**config.mk**
```make
export PLATFORM = asap7
export DESIGN_NAME = mem_arbiter_flat
export DESIGN_NICKNAME = d
export VERILOG_FILES = /design/src/rtl/mem_arbiter_if.sv /design/src/rtl/mem_arbiter.sv /design/src/flat_wrapper.sv
export SDC_FILE = /design/constraint.sdc
export NUM_CORES = 1
export LEC_CHECK = 0
export BUFFER_PORTS_ARGS = -buffer_cell BUFx4_ASAP7_75t_R
export CORE_MARGIN = 1
export CORE_UTILIZATION = 30
export CORNER = BC
export DETAILED_ROUTE_END_ITERATION = 8
export PLACE_DENSITY = 0.61
export SLEW_MARGIN = 15
export SYNTH_ARGS = -nofsm -noshare
export SYNTH_HDL_FRONTEND = slang
export SYNTH_SLANG_ARGS = --single-unit
```
**constraint.sdc**
```tcl
# times in ps, capacitances in fF
create_clock -name clk -period 240 [get_ports clk]
set_clock_uncertainty 5 [all_clocks]
set_input_delay 0 -clock clk [delete_from_list [all_inputs] [get_ports clk]]
set_output_delay 0 -clock clk [all_outputs]
set_load 2 [all_outputs]
```
**src/rtl/mem_arbiter_if.sv**
```systemverilog
// Shared IF/MEM-stage memory bus bundle: requester ports, completion/stall returns and the memory issue/response channel.
// slave = arbiter view, master = pipeline + memory view.
interface mem_arbiter_if;
    logic        if_req;
    logic [31:0] if_addr;
    logic        if_flush;
    logic [31:0] if_rdata;
    logic        if_done;
    logic        if_stall;

    logic        dm_req;
    logic        dm_we;
    logic [3:0]  dm_be;
    logic [31:0] dm_addr;
    logic [31:0] dm_wdata;
    logic [31:0] dm_rdata;
    logic        dm_done;
    logic        dm_stall;

    logic        mem_valid;
    logic        mem_ready;
    logic        mem_we;
    logic [3:0]  mem_be;
    logic [31:0] mem_addr;
    logic [31:0] mem_wdata;
    logic        mem_rvalid;
    logic [31:0] mem_rdata;

    modport slave (
        input  if_req, if_addr, if_flush,
        output if_rdata, if_done, if_stall,
        input  dm_req, dm_we, dm_be, dm_addr, dm_wdata,
        output dm_rdata, dm_done, dm_stall,
        output mem_valid, mem_we, mem_be, mem_addr, mem_wdata,
        input  mem_ready, mem_rvalid, mem_rdata
    );

    modport master (
        output if_req, if_addr, if_flush,
        input  if_rdata, if_done, if_stall,
        output dm_req, dm_we, dm_be, dm_addr, dm_wdata,
        input  dm_rdata, dm_done, dm_stall,
        input  mem_valid, mem_we, mem_be, mem_addr, mem_wdata,
        output mem_ready, mem_rvalid, mem_rdata
    );
endinterface

```
**src/rtl/mem_arbiter.sv**
```systemverilog
// Single-port memory arbiter serialising IF fetches and MEM loads/stores onto one bus.
// Latency: grant in IDLE, issue next cycle, done combinational with mem_rvalid (min 3 cycles).
// Backpressure: payload held on mem_valid until mem_ready; requesters stall until done.
module mem_arbiter #(
    parameter int unsigned STARVE_MAX = 4
) (
    input  logic          clk,
    input  logic          rst,
    mem_arbiter_if.slave  bus
);

    typedef enum logic [1:0] {
        IDLE  = 2'd0,
        ISSUE = 2'd1,
        WAIT  = 2'd2
    } state_t;

    localparam logic [3:0] STARVE_LIM = 4'(STARVE_MAX);
    localparam logic       OWN_IF     = 1'b0;
    localparam logic       OWN_DM     = 1'b1;

    state_t      state_q;
    logic        owner_q;
    logic        discard_q;
    logic [3:0]  starve_q;
    logic [3:0]  starve_d;
    logic        mem_valid_q;
    logic        mem_we_q;
    logic [3:0]  mem_be_q;
    logic [31:0] mem_addr_q;
    logic [31:0] mem_wdata_q;
    logic [31:0] if_rdata_q;
    logic [31:0] dm_rdata_q;

    logic rsp;
    logic flush_hit;
    logic grant_dm;
    logic grant_if;
    logic if_done;
    logic dm_done;

    assign rsp       = (state_q == WAIT) && bus.mem_rvalid;
    assign flush_hit = bus.if_flush && (owner_q == OWN_IF) && (state_q != IDLE);
    // A flush landing on the response cycle still suppresses the completion.
    assign if_done   = rsp && (owner_q == OWN_IF) && !discard_q && !bus.if_flush;
    assign dm_done   = rsp && (owner_q == OWN_DM);
    assign grant_dm  = (state_q == IDLE) && bus.dm_req &&
                       !(bus.if_req && (starve_q == STARVE_LIM));
    assign grant_if  = (state_q == IDLE) && bus.if_req && !grant_dm;

    always_comb begin
        starve_d = starve_q;
        if (grant_dm) begin
            if (!bus.if_req)
                starve_d = 4'd0;
            else if (starve_q >= STARVE_LIM)
                starve_d = STARVE_LIM;
            else
                starve_d = starve_q + 4'd1;
        end else if (grant_if) begin
            starve_d = 4'd0;
        end
    end

    always_ff @(posedge clk or posedge rst) begin
        if (rst) begin
            state_q     <= IDLE;
            owner_q     <= OWN_IF;
            discard_q   <= 1'b0;
            starve_q    <= 4'd0;
            mem_valid_q <= 1'b0;
            mem_we_q    <= 1'b0;
            mem_be_q    <= 4'd0;
            mem_addr_q  <= 32'd0;
            mem_wdata_q <= 32'd0;
            if_rdata_q  <= 32'd0;
            dm_rdata_q  <= 32'd0;
        end else begin
            starve_q <= starve_d;
            case (state_q)
                IDLE: begin
                    if (grant_dm) begin
                        owner_q     <= OWN_DM;
                        discard_q   <= 1'b0;
                        mem_valid_q <= 1'b1;
                        mem_we_q    <= bus.dm_we;
                        mem_be_q    <= bus.dm_be;
                        mem_addr_q  <= bus.dm_addr;
                        mem_wdata_q <= bus.dm_wdata;
                        state_q     <= ISSUE;
                    end else if (grant_if) begin
                        owner_q     <= OWN_IF;
                        discard_q   <= bus.if_flush;
                        mem_valid_q <= 1'b1;
                        mem_we_q    <= 1'b0;
                        mem_be_q    <= 4'hF;
                        mem_addr_q  <= bus.if_addr;
                        mem_wdata_q <= 32'd0;
                        state_q     <= ISSUE;
                    end
                end
                ISSUE: begin
                    if (flush_hit)
                        discard_q <= 1'b1;
                    if (bus.mem_ready) begin
                        mem_valid_q <= 1'b0;
                        state_q     <= WAIT;
                    end
                end
                WAIT: begin
                    if (bus.mem_rvalid) begin
                        discard_q <= 1'b0;
                        state_q   <= IDLE;
                        if (if_done)
                            if_rdata_q <= bus.mem_rdata;
                        if (dm_done)
                            dm_rdata_q <= bus.mem_rdata;
                    end else if (flush_hit) begin
                        discard_q <= 1'b1;
                    end
                end
                default: state_q <= IDLE;
            endcase
        end
    end

    assign bus.mem_valid = mem_valid_q;
    assign bus.mem_we    = mem_we_q;
    assign bus.mem_be    = mem_be_q;
    assign bus.mem_addr  = mem_addr_q;
    assign bus.mem_wdata = mem_wdata_q;

    assign bus.if_done  = if_done;
    assign bus.if_rdata = if_done ? bus.mem_rdata : if_rdata_q;
    assign bus.if_stall = bus.if_req & ~if_done;
    assign bus.dm_done  = dm_done;
    assign bus.dm_rdata = dm_done ? bus.mem_rdata : dm_rdata_q;
    assign bus.dm_stall = bus.dm_req & ~dm_done;

endmodule

```
**src/flat_wrapper.sv**
```systemverilog
// flat-port wrapper written by rule: the top's interface ports become plain ports
module mem_arbiter_flat 
#(
    parameter int unsigned STARVE_MAX = 4
)
  (clk, rst, bus_if_req, bus_if_addr, bus_if_flush, bus_if_rdata, bus_if_done, bus_if_stall, bus_dm_req, bus_dm_we, bus_dm_be, bus_dm_addr, bus_dm_wdata, bus_dm_rdata, bus_dm_done, bus_dm_stall, bus_mem_valid, bus_mem_we, bus_mem_be, bus_mem_addr, bus_mem_wdata, bus_mem_ready, bus_mem_rvalid, bus_mem_rdata);
  mem_arbiter_if bus_i ();
  input  logic clk;
  input  logic rst;
  input wire logic [$bits(bus_i.if_req)-1:0] bus_if_req;
  input wire logic [$bits(bus_i.if_addr)-1:0] bus_if_addr;
  input wire logic [$bits(bus_i.if_flush)-1:0] bus_if_flush;
  output wire logic [$bits(bus_i.if_rdata)-1:0] bus_if_rdata;
  output wire logic [$bits(bus_i.if_done)-1:0] bus_if_done;
  output wire logic [$bits(bus_i.if_stall)-1:0] bus_if_stall;
  input wire logic [$bits(bus_i.dm_req)-1:0] bus_dm_req;
  input wire logic [$bits(bus_i.dm_we)-1:0] bus_dm_we;
  input wire logic [$bits(bus_i.dm_be)-1:0] bus_dm_be;
  input wire logic [$bits(bus_i.dm_addr)-1:0] bus_dm_addr;
  input wire logic [$bits(bus_i.dm_wdata)-1:0] bus_dm_wdata;
  output wire logic [$bits(bus_i.dm_rdata)-1:0] bus_dm_rdata;
  output wire logic [$bits(bus_i.dm_done)-1:0] bus_dm_done;
  output wire logic [$bits(bus_i.dm_stall)-1:0] bus_dm_stall;
  output wire logic [$bits(bus_i.mem_valid)-1:0] bus_mem_valid;
  output wire logic [$bits(bus_i.mem_we)-1:0] bus_mem_we;
  output wire logic [$bits(bus_i.mem_be)-1:0] bus_mem_be;
  output wire logic [$bits(bus_i.mem_addr)-1:0] bus_mem_addr;
  output wire logic [$bits(bus_i.mem_wdata)-1:0] bus_mem_wdata;
  input wire logic [$bits(bus_i.mem_ready)-1:0] bus_mem_ready;
  input wire logic [$bits(bus_i.mem_rvalid)-1:0] bus_mem_rvalid;
  input wire logic [$bits(bus_i.mem_rdata)-1:0] bus_mem_rdata;
  assign bus_i.if_req = bus_if_req;
  assign bus_i.if_addr = bus_if_addr;
  assign bus_i.if_flush = bus_if_flush;
  assign bus_if_rdata = bus_i.if_rdata;
  assign bus_if_done = bus_i.if_done;
  assign bus_if_stall = bus_i.if_stall;
  assign bus_i.dm_req = bus_dm_req;
  assign bus_i.dm_we = bus_dm_we;
  assign bus_i.dm_be = bus_dm_be;
  assign bus_i.dm_addr = bus_dm_addr;
  assign bus_i.dm_wdata = bus_dm_wdata;
  assign bus_dm_rdata = bus_i.dm_rdata;
  assign bus_dm_done = bus_i.dm_done;
  assign bus_dm_stall = bus_i.dm_stall;
  assign bus_mem_valid = bus_i.mem_valid;
  assign bus_mem_we = bus_i.mem_we;
  assign bus_mem_be = bus_i.mem_be;
  assign bus_mem_addr = bus_i.mem_addr;
  assign bus_mem_wdata = bus_i.mem_wdata;
  assign bus_i.mem_ready = bus_mem_ready;
  assign bus_i.mem_rvalid = bus_mem_rvalid;
  assign bus_i.mem_rdata = bus_mem_rdata;
  mem_arbiter #(.STARVE_MAX(STARVE_MAX)) u_core (.clk(clk), .rst(rst), .bus(bus_i));
endmodule
```
==> results of run 1 <==
## logic make-up after synthesis
family / count (synthesis)
flops: 141
fa+ha+maj: 1
compound gates: 212
buf+inv: 128
other cells: 1
simple gates: 181
## final timing paths
path	start	end	slack, ps	cells after the start
worst min register to register	u_core.bus.mem_valid	u_core.bus.mem_valid	44	2
min in group asynchronous	rst	u_core.bus.mem_wdata[5]	8	7
max in group asynchronous	rst	u_core.bus.mem_addr[30]	169	7
worst max-delay path	u_core.discard_q	bus_if_rdata[11]	-9	7
worst min-delay path	bus_if_addr[0]	u_core.bus.mem_addr[0]	-32	3
worst max register to register	u_core.state_q[1]	u_core.bus.mem_wdata[12]	3	8
## flip-flops by register name, summed over array words and instances (netlist names)
name,cells
u_core.owner_q,1
u_core.bus.mem_be,4
u_core.starve_q,3
u_core.state_q,2
u_core.bus.mem_addr,32
u_core.discard_q,1
u_core.dm_rdata_q,32
u_core.bus.mem_wdata,32
u_core.bus.mem_valid,1
u_core.bus.mem_we,1
u_core.if_rdata_q,32
## metrics by stage
step	total power [mW]	TNS (ps)	instances
6_report	6.44	-223	1822
5_1_grt	6.64	-739	1822
4_1_cts	5.99	-270	1492
3_5_place_dp	4.64	0	1195
3_3_place_gp	4.64	0	1195
2_1_floorplan	3.62	0	804
## timing repair
action | in CTS | in global routing
endpoints found under the setup margin | 65 | 61
pin swaps | 1 | 9
hold buffers | 250 | 305
setup buffers | 10 | 16
endpoints found under the hold margin | 247 | 217
cloned | 6 | 10
resized for setup | 63 | 101
## per-layer routing
| metal | share of wire | up-vias | GRT usage | wire [microns] |
|---|---|---|---|---|
| M3 | 0.48 | 826 | 0.150 | 1700 |
| M7 | 0 | - | 0 | 0 |
| M2 | 0.34 | 5809 | 0.187 | 1200 |
| M6 | 0 | 0 | 0 | 0 |
| M1 | - | 4052 | - | - |
| M5 | 0.033 | 0 | 0.0236 | 115 |
| M4 | 0.14 | 135 | 0.0543 | 497 |
## area by class of cell
| type | count | area (sq um) |
|---|---|---|
| tap | 136 | 3.97 |
| timing repair buffer | 895 | 78.7 |
| multi-input combinational | 394 | 44.8 |
| fill | 1451 | 143 |
| clock inverter | 7 | 0.627 |
| inverter | 84 | 3.73 |
| tie | 141 | 6.17 |
| clock buffer | 24 | 4.56 |
| sequential | 141 | 53.5 |
## cells in the mapped netlist, types with 3 or more instances
cell type and n:
AND2x2 62, NAND2x1 37, OA31x2 34, BUFx2 27, OA22x2 4, AND3x1 3
AND2x4 6, BUFx3 10, OA21x2 4, OR3x1 3, NOR2x1 67, AO21x1 132
INVx1 82, BUFx6f 4, AO22x1 33, DFFASRHQNx1 141
## critical path, delay by kind of cell (launching register included)
kind                   cells  cell delay [ps]
flip-flops                 1               45
AO/OA/AOI/OAI              1               19
buffers and inverters      3               52
AND/OR/NAND/NOR            3               61
## layout by cell type (no fill, tap or decap), types with 24 or more instances in the layout
cell type	synthesis	layout
BUFx2	27	558
INVx1	82	81
AO22x1	33	33
AO21x1	132	132
TIEHIx1	1	141
DFFASRHQNx1	141	141
OA31x2	34	34
NAND2x1	37	36
BUFx4	0	227
BUFx4f	2	56
AND2x2	62	62
NOR2x2	0	53
BUFx3	10	24
## where the power goes
part	total [mW]	internal, mW	leakage [nW]	switching (mW)
clock network	0.912	0.542	4.76	0.370
logic	3.70	2.21	89.7	1.49
registers	1.83	1.54	16.7	0.290
total	6.44	4.29	111	2.15
==> qor.txt, run 1 <==
Yosys reg bits = 141
Post-synthesis compound-gate area fraction = 0.243
Drt first pass iters = 4
Vias per std cell = 5.94
Sink Count = 141
WP data required = 235 ps
Hpwl dp = 1.91 mm
Max-slew headroom = 0.651
Top cells by area, synth = DFFASRHQNx1 (52%), AO21x1 (11%), OA31x2 (7.2%)
Critical path endpoint category = output port
Core area = 339 sq um
I/O Pins = 278
CTS clk-pin slew, worst paths = 11 ps
Design Area, Final = 196 sq um
Initial Util = 0.303
CTS Root Cell = BUFx4
Gpl congestion = 0.555
Number of diodes = 0
Clock Tree Buf Depth = 2
Skew-Pair Late Insertion Delay = 62 ps
WS Path Type = reg -> out
Port Buffers = 277
Register area share after synthesis = 0.520
CTS Buf Count = 17
CTS H-tree depth = 4
Share of post-route cells with drive strength above 1 = 0.652
Avg WL per Cell = 1.93 microns
Rows = 68
Fin crit period = 249 ps
Fin. max-slew vios = 0
Max stage delay on crit path = 45 ps
Hold slack = -32.0 ps
Type of the worst min-delay path = in -> reg
Actual slew at the worst max-slew pin = 112 ps
Setup-failing EPs final = 55
Largest net degree at the start of global routing = 44
Number of global-route vias before repair = 8,585
Place WS = 32.9 ps
DIE HEIGHT = 20.5 microns
Final core occ = 0.578
Synth Cell Area = 103 sq um
Leading area contributor after synthesis = DFFASRHQNx1
GRT Util Overall = 0.0838
Gr ovfl total = 0
TritonCTS clock tree = built
Data arrival, critical path = 244 ps
Via count = 10.8k
Area share of the largest cell type after synthesis = 0.520
Leak = 111 nW
Max_cap viols = 0
Largest family of logic cells by synthesized area = compound AO/OA/AOI/OAI gates
Antenna Violating Nets Remaining = 0
Adder-Cell Fraction of Synth Area = 0.00128
RSZ-0062 raised after global routing = true
Failing checks = negative hold slack, negative setup slack
DR iter-0 viols = 228
Mapped Cells = 664
Final worst path period share = 1.04
# DRC = 0
Power per standard cell area = 32,900 nW/um^2
Crit-path cells = AND2x2 > AND5x2 > BUFx6f > BUFx12f > NOR2x2 > AO21x1 > BUFx4f
Die ar. = 420 sq um
Chip Width = 20.5 microns
Count of final hold-check violations = 17
XOR/XNOR Fraction of Synth Area = 0
Fraction of the mapped netlist area in simple logic gates = 0.160
Crit start category = register
Synthesized area per cell = 0.155 sq um
Drt total wl = 3.51 mm
Area post-placement = 140 sq um
F_max = 4020 MHz
Final WS setup = -8.80 ps
Nets = 1,814
Worst Path Max Fanout = 8
Crit-path slowest cell = DFFASRHQNx1
Post-synth ARST share = 1.00
Status = finished, violations left
Synth warnings = 1
VDD IR-drop max = 7.15 mV
First-pass GRT wire length = 4.43 mm
Post-synth top flop = DFFASRHQNx1
Count of cell types in the netlist = 29
Syn-to-layout area delta = 90.8%
Note: power is estimated with default switching activity, not from simulation.
==> run 2, diff against run 1 <==
--- a/config.mk
+++ b/config.mk
@@ -7,10 +7,10 @@
 export LEC_CHECK = 0
 export BUFFER_PORTS_ARGS = -buffer_cell BUFx4_ASAP7_75t_R
 export CORE_MARGIN = 1
-export CORE_UTILIZATION = 30
+export CORE_UTILIZATION = 47
 export CORNER = BC
 export DETAILED_ROUTE_END_ITERATION = 8
-export PLACE_DENSITY = 0.61
+export PLACE_DENSITY = 0.85
 export SLEW_MARGIN = 15
 export SYNTH_ARGS = -nofsm -noshare
 export SYNTH_HDL_FRONTEND = slang
==> constraint.sdc (replaced) <==
# times in ps, capacitances in fF
create_clock -name clk -period 240 [get_ports clk]
set_clock_uncertainty 5 [all_clocks]
set_input_delay 48 -clock clk [delete_from_list [all_inputs] [get_ports clk]]
set_output_delay 48 -clock clk [all_outputs]
set_load 2 [all_outputs]
==> run 2 against run 1 <==
The flow finishes with violations (negative setup slack). Clock-buffer cell count shrank 4. Wire length shrank 24%. Critical path depth shrank 1. Sequential power is essentially flat. Critical endpoint is now bus_if_rdata[26]. Die area shrank 33%. Worst hold slack gained 34 ps. Sequential share of layout area grew 6.6 points.
==> qor.txt, run 2 (synthesis results as in run 1) <==
GRT M3 Usage = 0.217 (+0.0667)
Most frequent cells in the layout = BUFx4 (248), DFFASRHQNx1 (141), TIEHIx1 (141), AO21x1 (132), INVx1 (81)
Syn-to-layout area delta = 53.8%
Fillers = 947 (-35%)
First-pass GRT wire length = 4.07 mm (-8.2%)
DIE HEIGHT = 16.8 microns (-18%)
VDD IR-drop max = 10.4 mV (+45%)
Hold Crit Endpoint = u_core.if_rdata_q[22]
Worst Path Max Fanout = 15 (+7)
Commonest non-fill, non-tap cell in the layout = BUFx4
Power per standard cell area = 36,600 nW/um^2 (+11%)
Multi-input logic area = 43.6 sq um (-2.6%)
Drt total wl = 2.66 mm (-24%)
Power Total = 5.78 mW (-10%)
Actual slew at the worst max-slew pin = 146 ps (+34.7 ps)
Grt M2 use = 0.239 (+0.0518)
CTS clk-pin slew, worst paths = 13 ps (about the same)
M4 WL = 429 microns (-14%)
M3 wire len = 1.23 mm (-27%)
WL M2 = 863 microns (-28%)
Share of post-route cells with drive strength above 1 = 0.488 (-0.164)
Antenna Violating Nets Remaining = 0 (unchanged)
Reg2Reg Depth = 6 (-2)
Register Area = 53.5 sq um (unchanged)
Flop2flop setup slack = 14 ps (+12 ps)
Crit start category = register
Number of diodes = 0 (unchanged)
Gpl congestion = 0.562 (+1.2%)
F_max = 3400 MHz (-15%)
Fin crit period = 294 ps (+45.2 ps)
CTS H-tree depth = 4 (unchanged)
Sink Count = 141 (unchanged)
Post-route setup TNS = -3339 ps (-3115 ps)
Initial Util = 0.478 (+0.175)
Gr ovfl total = 0 (unchanged)
Hpwl dp = 1.83 mm (-4.7%)
WS Path Type = reg -> out
Die ar. = 282 sq um (-33%)
Hold slack = 2.28 ps (+34.3 ps)
R2R Path Start = u_core.state_q[0]
R2R Path End = u_core.bus.mem_addr[22]
I/O Pins = 278 (unchanged)
GR peak layer = M2
Nets = 1,320 (-27%)
Largest net degree at the start of global routing = 47 (+6.8%)
Chip Width = 16.8 microns (-18%)
Fin. max-slew vios = 0 (unchanged)
Count of final hold-check violations = 0 (-17)
Setup-failing EPs final = 68 (+24%)
Leak = 87.9 nW (-21%)
Clock Tree Buf Depth = 2 (unchanged)
Hold path start = bus_mem_rdata[22]
TritonCTS clock tree = built
CTS Root Cell = BUFx4
GRT Util Overall = 0.114 (+0.0298)
Port Buffers = 277 (unchanged)
Skew-Pair Late Insertion Delay = 61 ps (about the same)
Type of the worst min-delay path = in -> reg
Final core occ = 0.735 (+0.157)
Max-slew headroom = 0.543 (-0.109)
Core area = 215 sq um (-37%)
M4 usage = 0.0669 (+0.0126)
CTS Buf Count = 17 (unchanged)
Vias per std cell = 6.39 (+7.6%)
Max_cap viols = 0 (unchanged)
RSZ-0062 raised after global routing = true
Final WS setup = -54.0 ps (-45.2 ps)
Final worst path period share = 1.23 (+0.188)
Via count = 8,306 (-23%)
Critical path endpoint category = output port
# DRC = 0 (unchanged)
Drt first pass iters = 4 (unchanged)
Avg WL per Cell = 2.05 microns (+6.2%)
Data arrival, critical path = 241 ps (-3 ps)
Hold path depth = 2 (-1)
Failing checks = negative setup slack
Number of global-route vias before repair = 7,881 (-8.2%)
DR iter-0 viols = 128 (-44%)
Status = finished, violations left
WP data required = 187 ps (-48 ps)
Rows = 54 (-21%)
run 2: changes by cell type in the layout (fill, tap and decap cells not counted), sizes merged:
cell	before	now
INV	91	95
BUF	919	420
AND5	1	2
run 2: worst max path at each step:
stage,startpoint,end,slack [ps],cells past startpoint
floorplan,u_core.discard_q,bus_if_rdata[0],25,5
global placement,bus_if_flush,bus_if_rdata[28],-6,7
detailed placement,bus_if_flush,bus_if_rdata[26],-7,7
CTS,u_core.state_q[1],bus_if_rdata[26],-53,6
global route,u_core.state_q[1],bus_dm_rdata[18],-62,7
finish,u_core.state_q[1],bus_if_rdata[26],-54,6
run 2: power breakdown:
group          total (mW)  internal, mW  switching, mW
logic                3.10          1.79           1.30
clock network       0.883         0.505          0.378
registers            1.80          1.54          0.263
run 2: per-layer routing:
metal / vias to the layer above / part of all wire
M3: 703 / 0.46
M1: 3068 / -
M6: 0 / 0
M4: 161 / 0.16
M5: 2 / 0.051
M7: - / 0
M2: 4372 / 0.32
run 2: cell type report:
type / instances / share of cell area
clock buffer: 20 / 0.0257
clock inverter: 11 / 0.00618
inverter: 84 / 0.0236
multi-input combinational: 395 / 0.276
sequential: 141 / 0.338
tap: 108 / 0.0199
tie: 141 / 0.0390
timing repair buffer: 400 / 0.271
run 2: worst max-delay path, cell delays in order (launching register included):
cell         delay (ps)
DFFASRHQNx1          45
INVx2                15
AND5x2               41
BUFx6f               24
BUFx3                18
AO21x1               14
BUFx4                18
run 2: metrics by stage:
step | std cells | setup WS [ps] | cell area, sq um
after floorplan | 804 | 25.3 | 109
after global routing | 1300 | -62.3 | 158
after detailed placement | 1175 | -7.13 | 140
after global placement | 1175 | -5.59 | 140
after CTS | 1276 | -52.8 | 156
final | 1300 | -54.0 | 158
run 2: repair_timing:
action                                  in CTS  in global routing
endpoints found under the hold margin       41                 32
setup buffers                               17                  1
endpoints found under the setup margin      68                 68
pin swaps                                   12                  3
gates resized for setup                     80                  6
hold buffers                                39                 23
gates cloned                                14                  0
==> run 3, diff against run 2 <==
--- a/config.mk
+++ b/config.mk
@@ -9,8 +9,9 @@
 export CORE_MARGIN = 1
 export CORE_UTILIZATION = 47
 export CORNER = BC
+export CTS_CLUSTER_DIAMETER = 5
 export DETAILED_ROUTE_END_ITERATION = 8
-export PLACE_DENSITY = 0.85
+export PLACE_DENSITY = 0.81
 export SLEW_MARGIN = 15
 export SYNTH_ARGS = -nofsm -noshare
 export SYNTH_HDL_FRONTEND = slang
==> run 3 against run 2 <==
The flow still finishes with violations (negative setup slack). Worst hold slack gained 0.30 ps. Sequential cell count stayed put. Clock power down 2%. Sequential share of layout area is 0.53 points lower. Fmax grew 0.36%. Worst setup slack improved by 1.0 ps. Clock-buffer cell count increased by 1. Die area is the same. Sequential power hardly changed. Critical path type unchanged. Largest cell class unchanged.
==> qor.txt, run 3 (synthesis results as in run 1) <==
WP data required = 187 ps (about the same)
Gr ovfl total = 0 (unchanged)
CTS Root Cell = BUFx4
Rows = 54 (unchanged)
Place WS = -7.68 ps (-0.551 ps)
Syn-to-layout area delta = 56.2%
CTS Buf Count = 17 (unchanged)
Sink Count = 141 (unchanged)
Critical path endpoint category = output port
VDD IR-drop max = 10.7 mV (+2.9%)
Die ar. = 282 sq um (unchanged)
CTS H-tree depth = 4 (unchanged)
First-pass GRT wire length = 3.97 mm (-2.3%)
Count of final hold-check violations = 0 (unchanged)
Hold slack = 2.58 ps (+0.302 ps)
Core area = 215 sq um (unchanged)
Data arrival, critical path = 240 ps (about the same)
Hpwl dp = 1.80 mm (-1.4%)
Max-slew headroom = 0.652 (+0.109)
Fillers = 918 (-3.1%)
Skew-Pair Late Insertion Delay = 61 ps (about the same)
# DRC = 0 (unchanged)
Drt total wl = 2.70 mm (+1.2%)
Gpl congestion = 0.569 (+1.4%)
Largest net degree at the start of global routing = 50 (+6.4%)
Nets = 1,328 (+0.61%)
Port Buffers = 277 (unchanged)
Commonest non-fill, non-tap cell in the layout = BUFx4
Vias per std cell = 6.38 (-0.20%)
WS Path Type = reg -> out
Setup-failing EPs final = 68 (unchanged)
Actual slew at the worst max-slew pin = 111 ps (-34.8 ps)
RSZ-0062 raised after global routing = true
Max_cap viols = 0 (unchanged)
Final WS setup = -53.0 ps (+1.04 ps)
GRT Util Overall = 0.110 (-0.00340)
Failing checks = negative setup slack
Share of post-route cells with drive strength above 1 = 0.506 (+0.0180)
TritonCTS clock tree = built
Antenna Violating Nets Remaining = 0 (unchanged)
Worst Path Max Fanout = 7 (-8)
Power per standard cell area = 36,500 nW/um^2 (-0.32%)
Status = finished, violations left
Multi-input logic area = 44.4 sq um (+1.7%)
Initial Util = 0.478 (unchanged)
F_max = 3410 MHz (+0.36%)
Number of global-route vias before repair = 7,760 (-1.5%)
DIE HEIGHT = 16.8 microns (unchanged)
I/O Pins = 278 (unchanged)
Avg WL per Cell = 2.06 microns (+0.51%)
Drt first pass iters = 4 (unchanged)
Crit start category = register
Via count = 8,347 (+0.49%)
Leak = 91.2 nW (+3.8%)
Final worst path period share = 1.22 (-0.00434)
Register Area = 53.5 sq um (unchanged)
Number of diodes = 0 (unchanged)
Type of the worst min-delay path = in -> reg
CTS clk-pin slew, worst paths = 12 ps (about the same)
Fin crit period = 293 ps (-1.04 ps)
Most frequent cells in the layout = BUFx4 (222), DFFASRHQNx1 (141), TIEHIx1 (141), AO21x1 (132), INVx1 (80)
Clock Tree Buf Depth = 2 (unchanged)
Fin. max-slew vios = 0 (unchanged)
DR iter-0 viols = 160 (+25%)
Chip Width = 16.8 microns (unchanged)
## run 3: cell count changes in the layout (fill, tap and decap cells not counted), sizes merged
cell  before  now
AND5       2    1
BUF      420  430
## run 3: final cells by class
class,instances,share of cell area
Sequential cell,141,0.333
Multi-Input combinational cell,394,0.277
Tap cell,108,0.0196
Timing Repair Buffer,409,0.278
Tie cell,141,0.0384
Clock inverter,11,0.00609
Inverter,84,0.0233
Clock buffer,21,0.0251
## run 3: per-stage QoR
stage / instances / power, mW / cell area [sq um] / TNS (ps) / util
2_1_floorplan: 804 / 3.62 / 109 / 0 / -
3_3_place_gp: 1173 / 4.63 / 140 / -99.3 / 0.653
3_5_place_dp: 1173 / 4.65 / 140 / -84.3 / 0.653
4_1_cts: 1275 / 5.71 / 156 / -3076 / 0.725
5_1_grt: 1309 / 6.02 / 161 / -3703 / 0.747
6_report: 1309 / 5.85 / 161 / -3098 / 0.747
## run 3: timing repair
action                                  CTS  global route
setup buffers                            19             9
endpoints found under the hold margin    40            33
endpoints found under the setup margin   68            68
pin swaps                                 6             9
cloned                                   12             5
gates resized for setup                  82            75
hold buffers                             39            22
## run 3: worst paths after layout
path,slack (ps),start,cells after the start,endpoint
setup reg to reg,21,u_core.state_q[0],6,u_core.bus.mem_addr[21]
hold / removal,3,bus_mem_rdata[29],2,u_core.dm_rdata_q[29]
hold reg to reg,41,u_core.bus.mem_wdata[25],2,u_core.bus.mem_wdata[25]
min in group asynchronous,9,rst,3,u_core.if_rdata_q[27]
max in group asynchronous,138,rst,4,u_core.dm_rdata_q[16]
setup / recovery,-53,u_core.state_q[1],7,bus_if_rdata[9]
## run 3: where the power goes
| part | switching [mW] | internal, mW |
|---|---|---|
| combinational | 1.33 | 1.84 |
| sequential | 0.282 | 1.54 |
| clock | 0.373 | 0.491 |
| total | 1.99 | 3.87 |
## run 3: worst max-delay path, cell delays in order, from the launching register on
cell and delay (ps):
DFFASRHQNx1 46, INVx2 12, AND5x2 35, BUFx12f 17, BUFx24 20, NOR2x2 10, AO21x1 19, BUFx4f 14
## run 3: layer usage
layer / vias to the layer above / GRT usage / wire [microns]
M3: 670 / 0.213 / 1320
M2: 4442 / 0.229 / 841
M7: - / 0 / 0
M5: 2 / 0.0359 / 120
M1: 3081 / - / -
M4: 152 / 0.0683 / 417
M6: 0 / 0 / 0
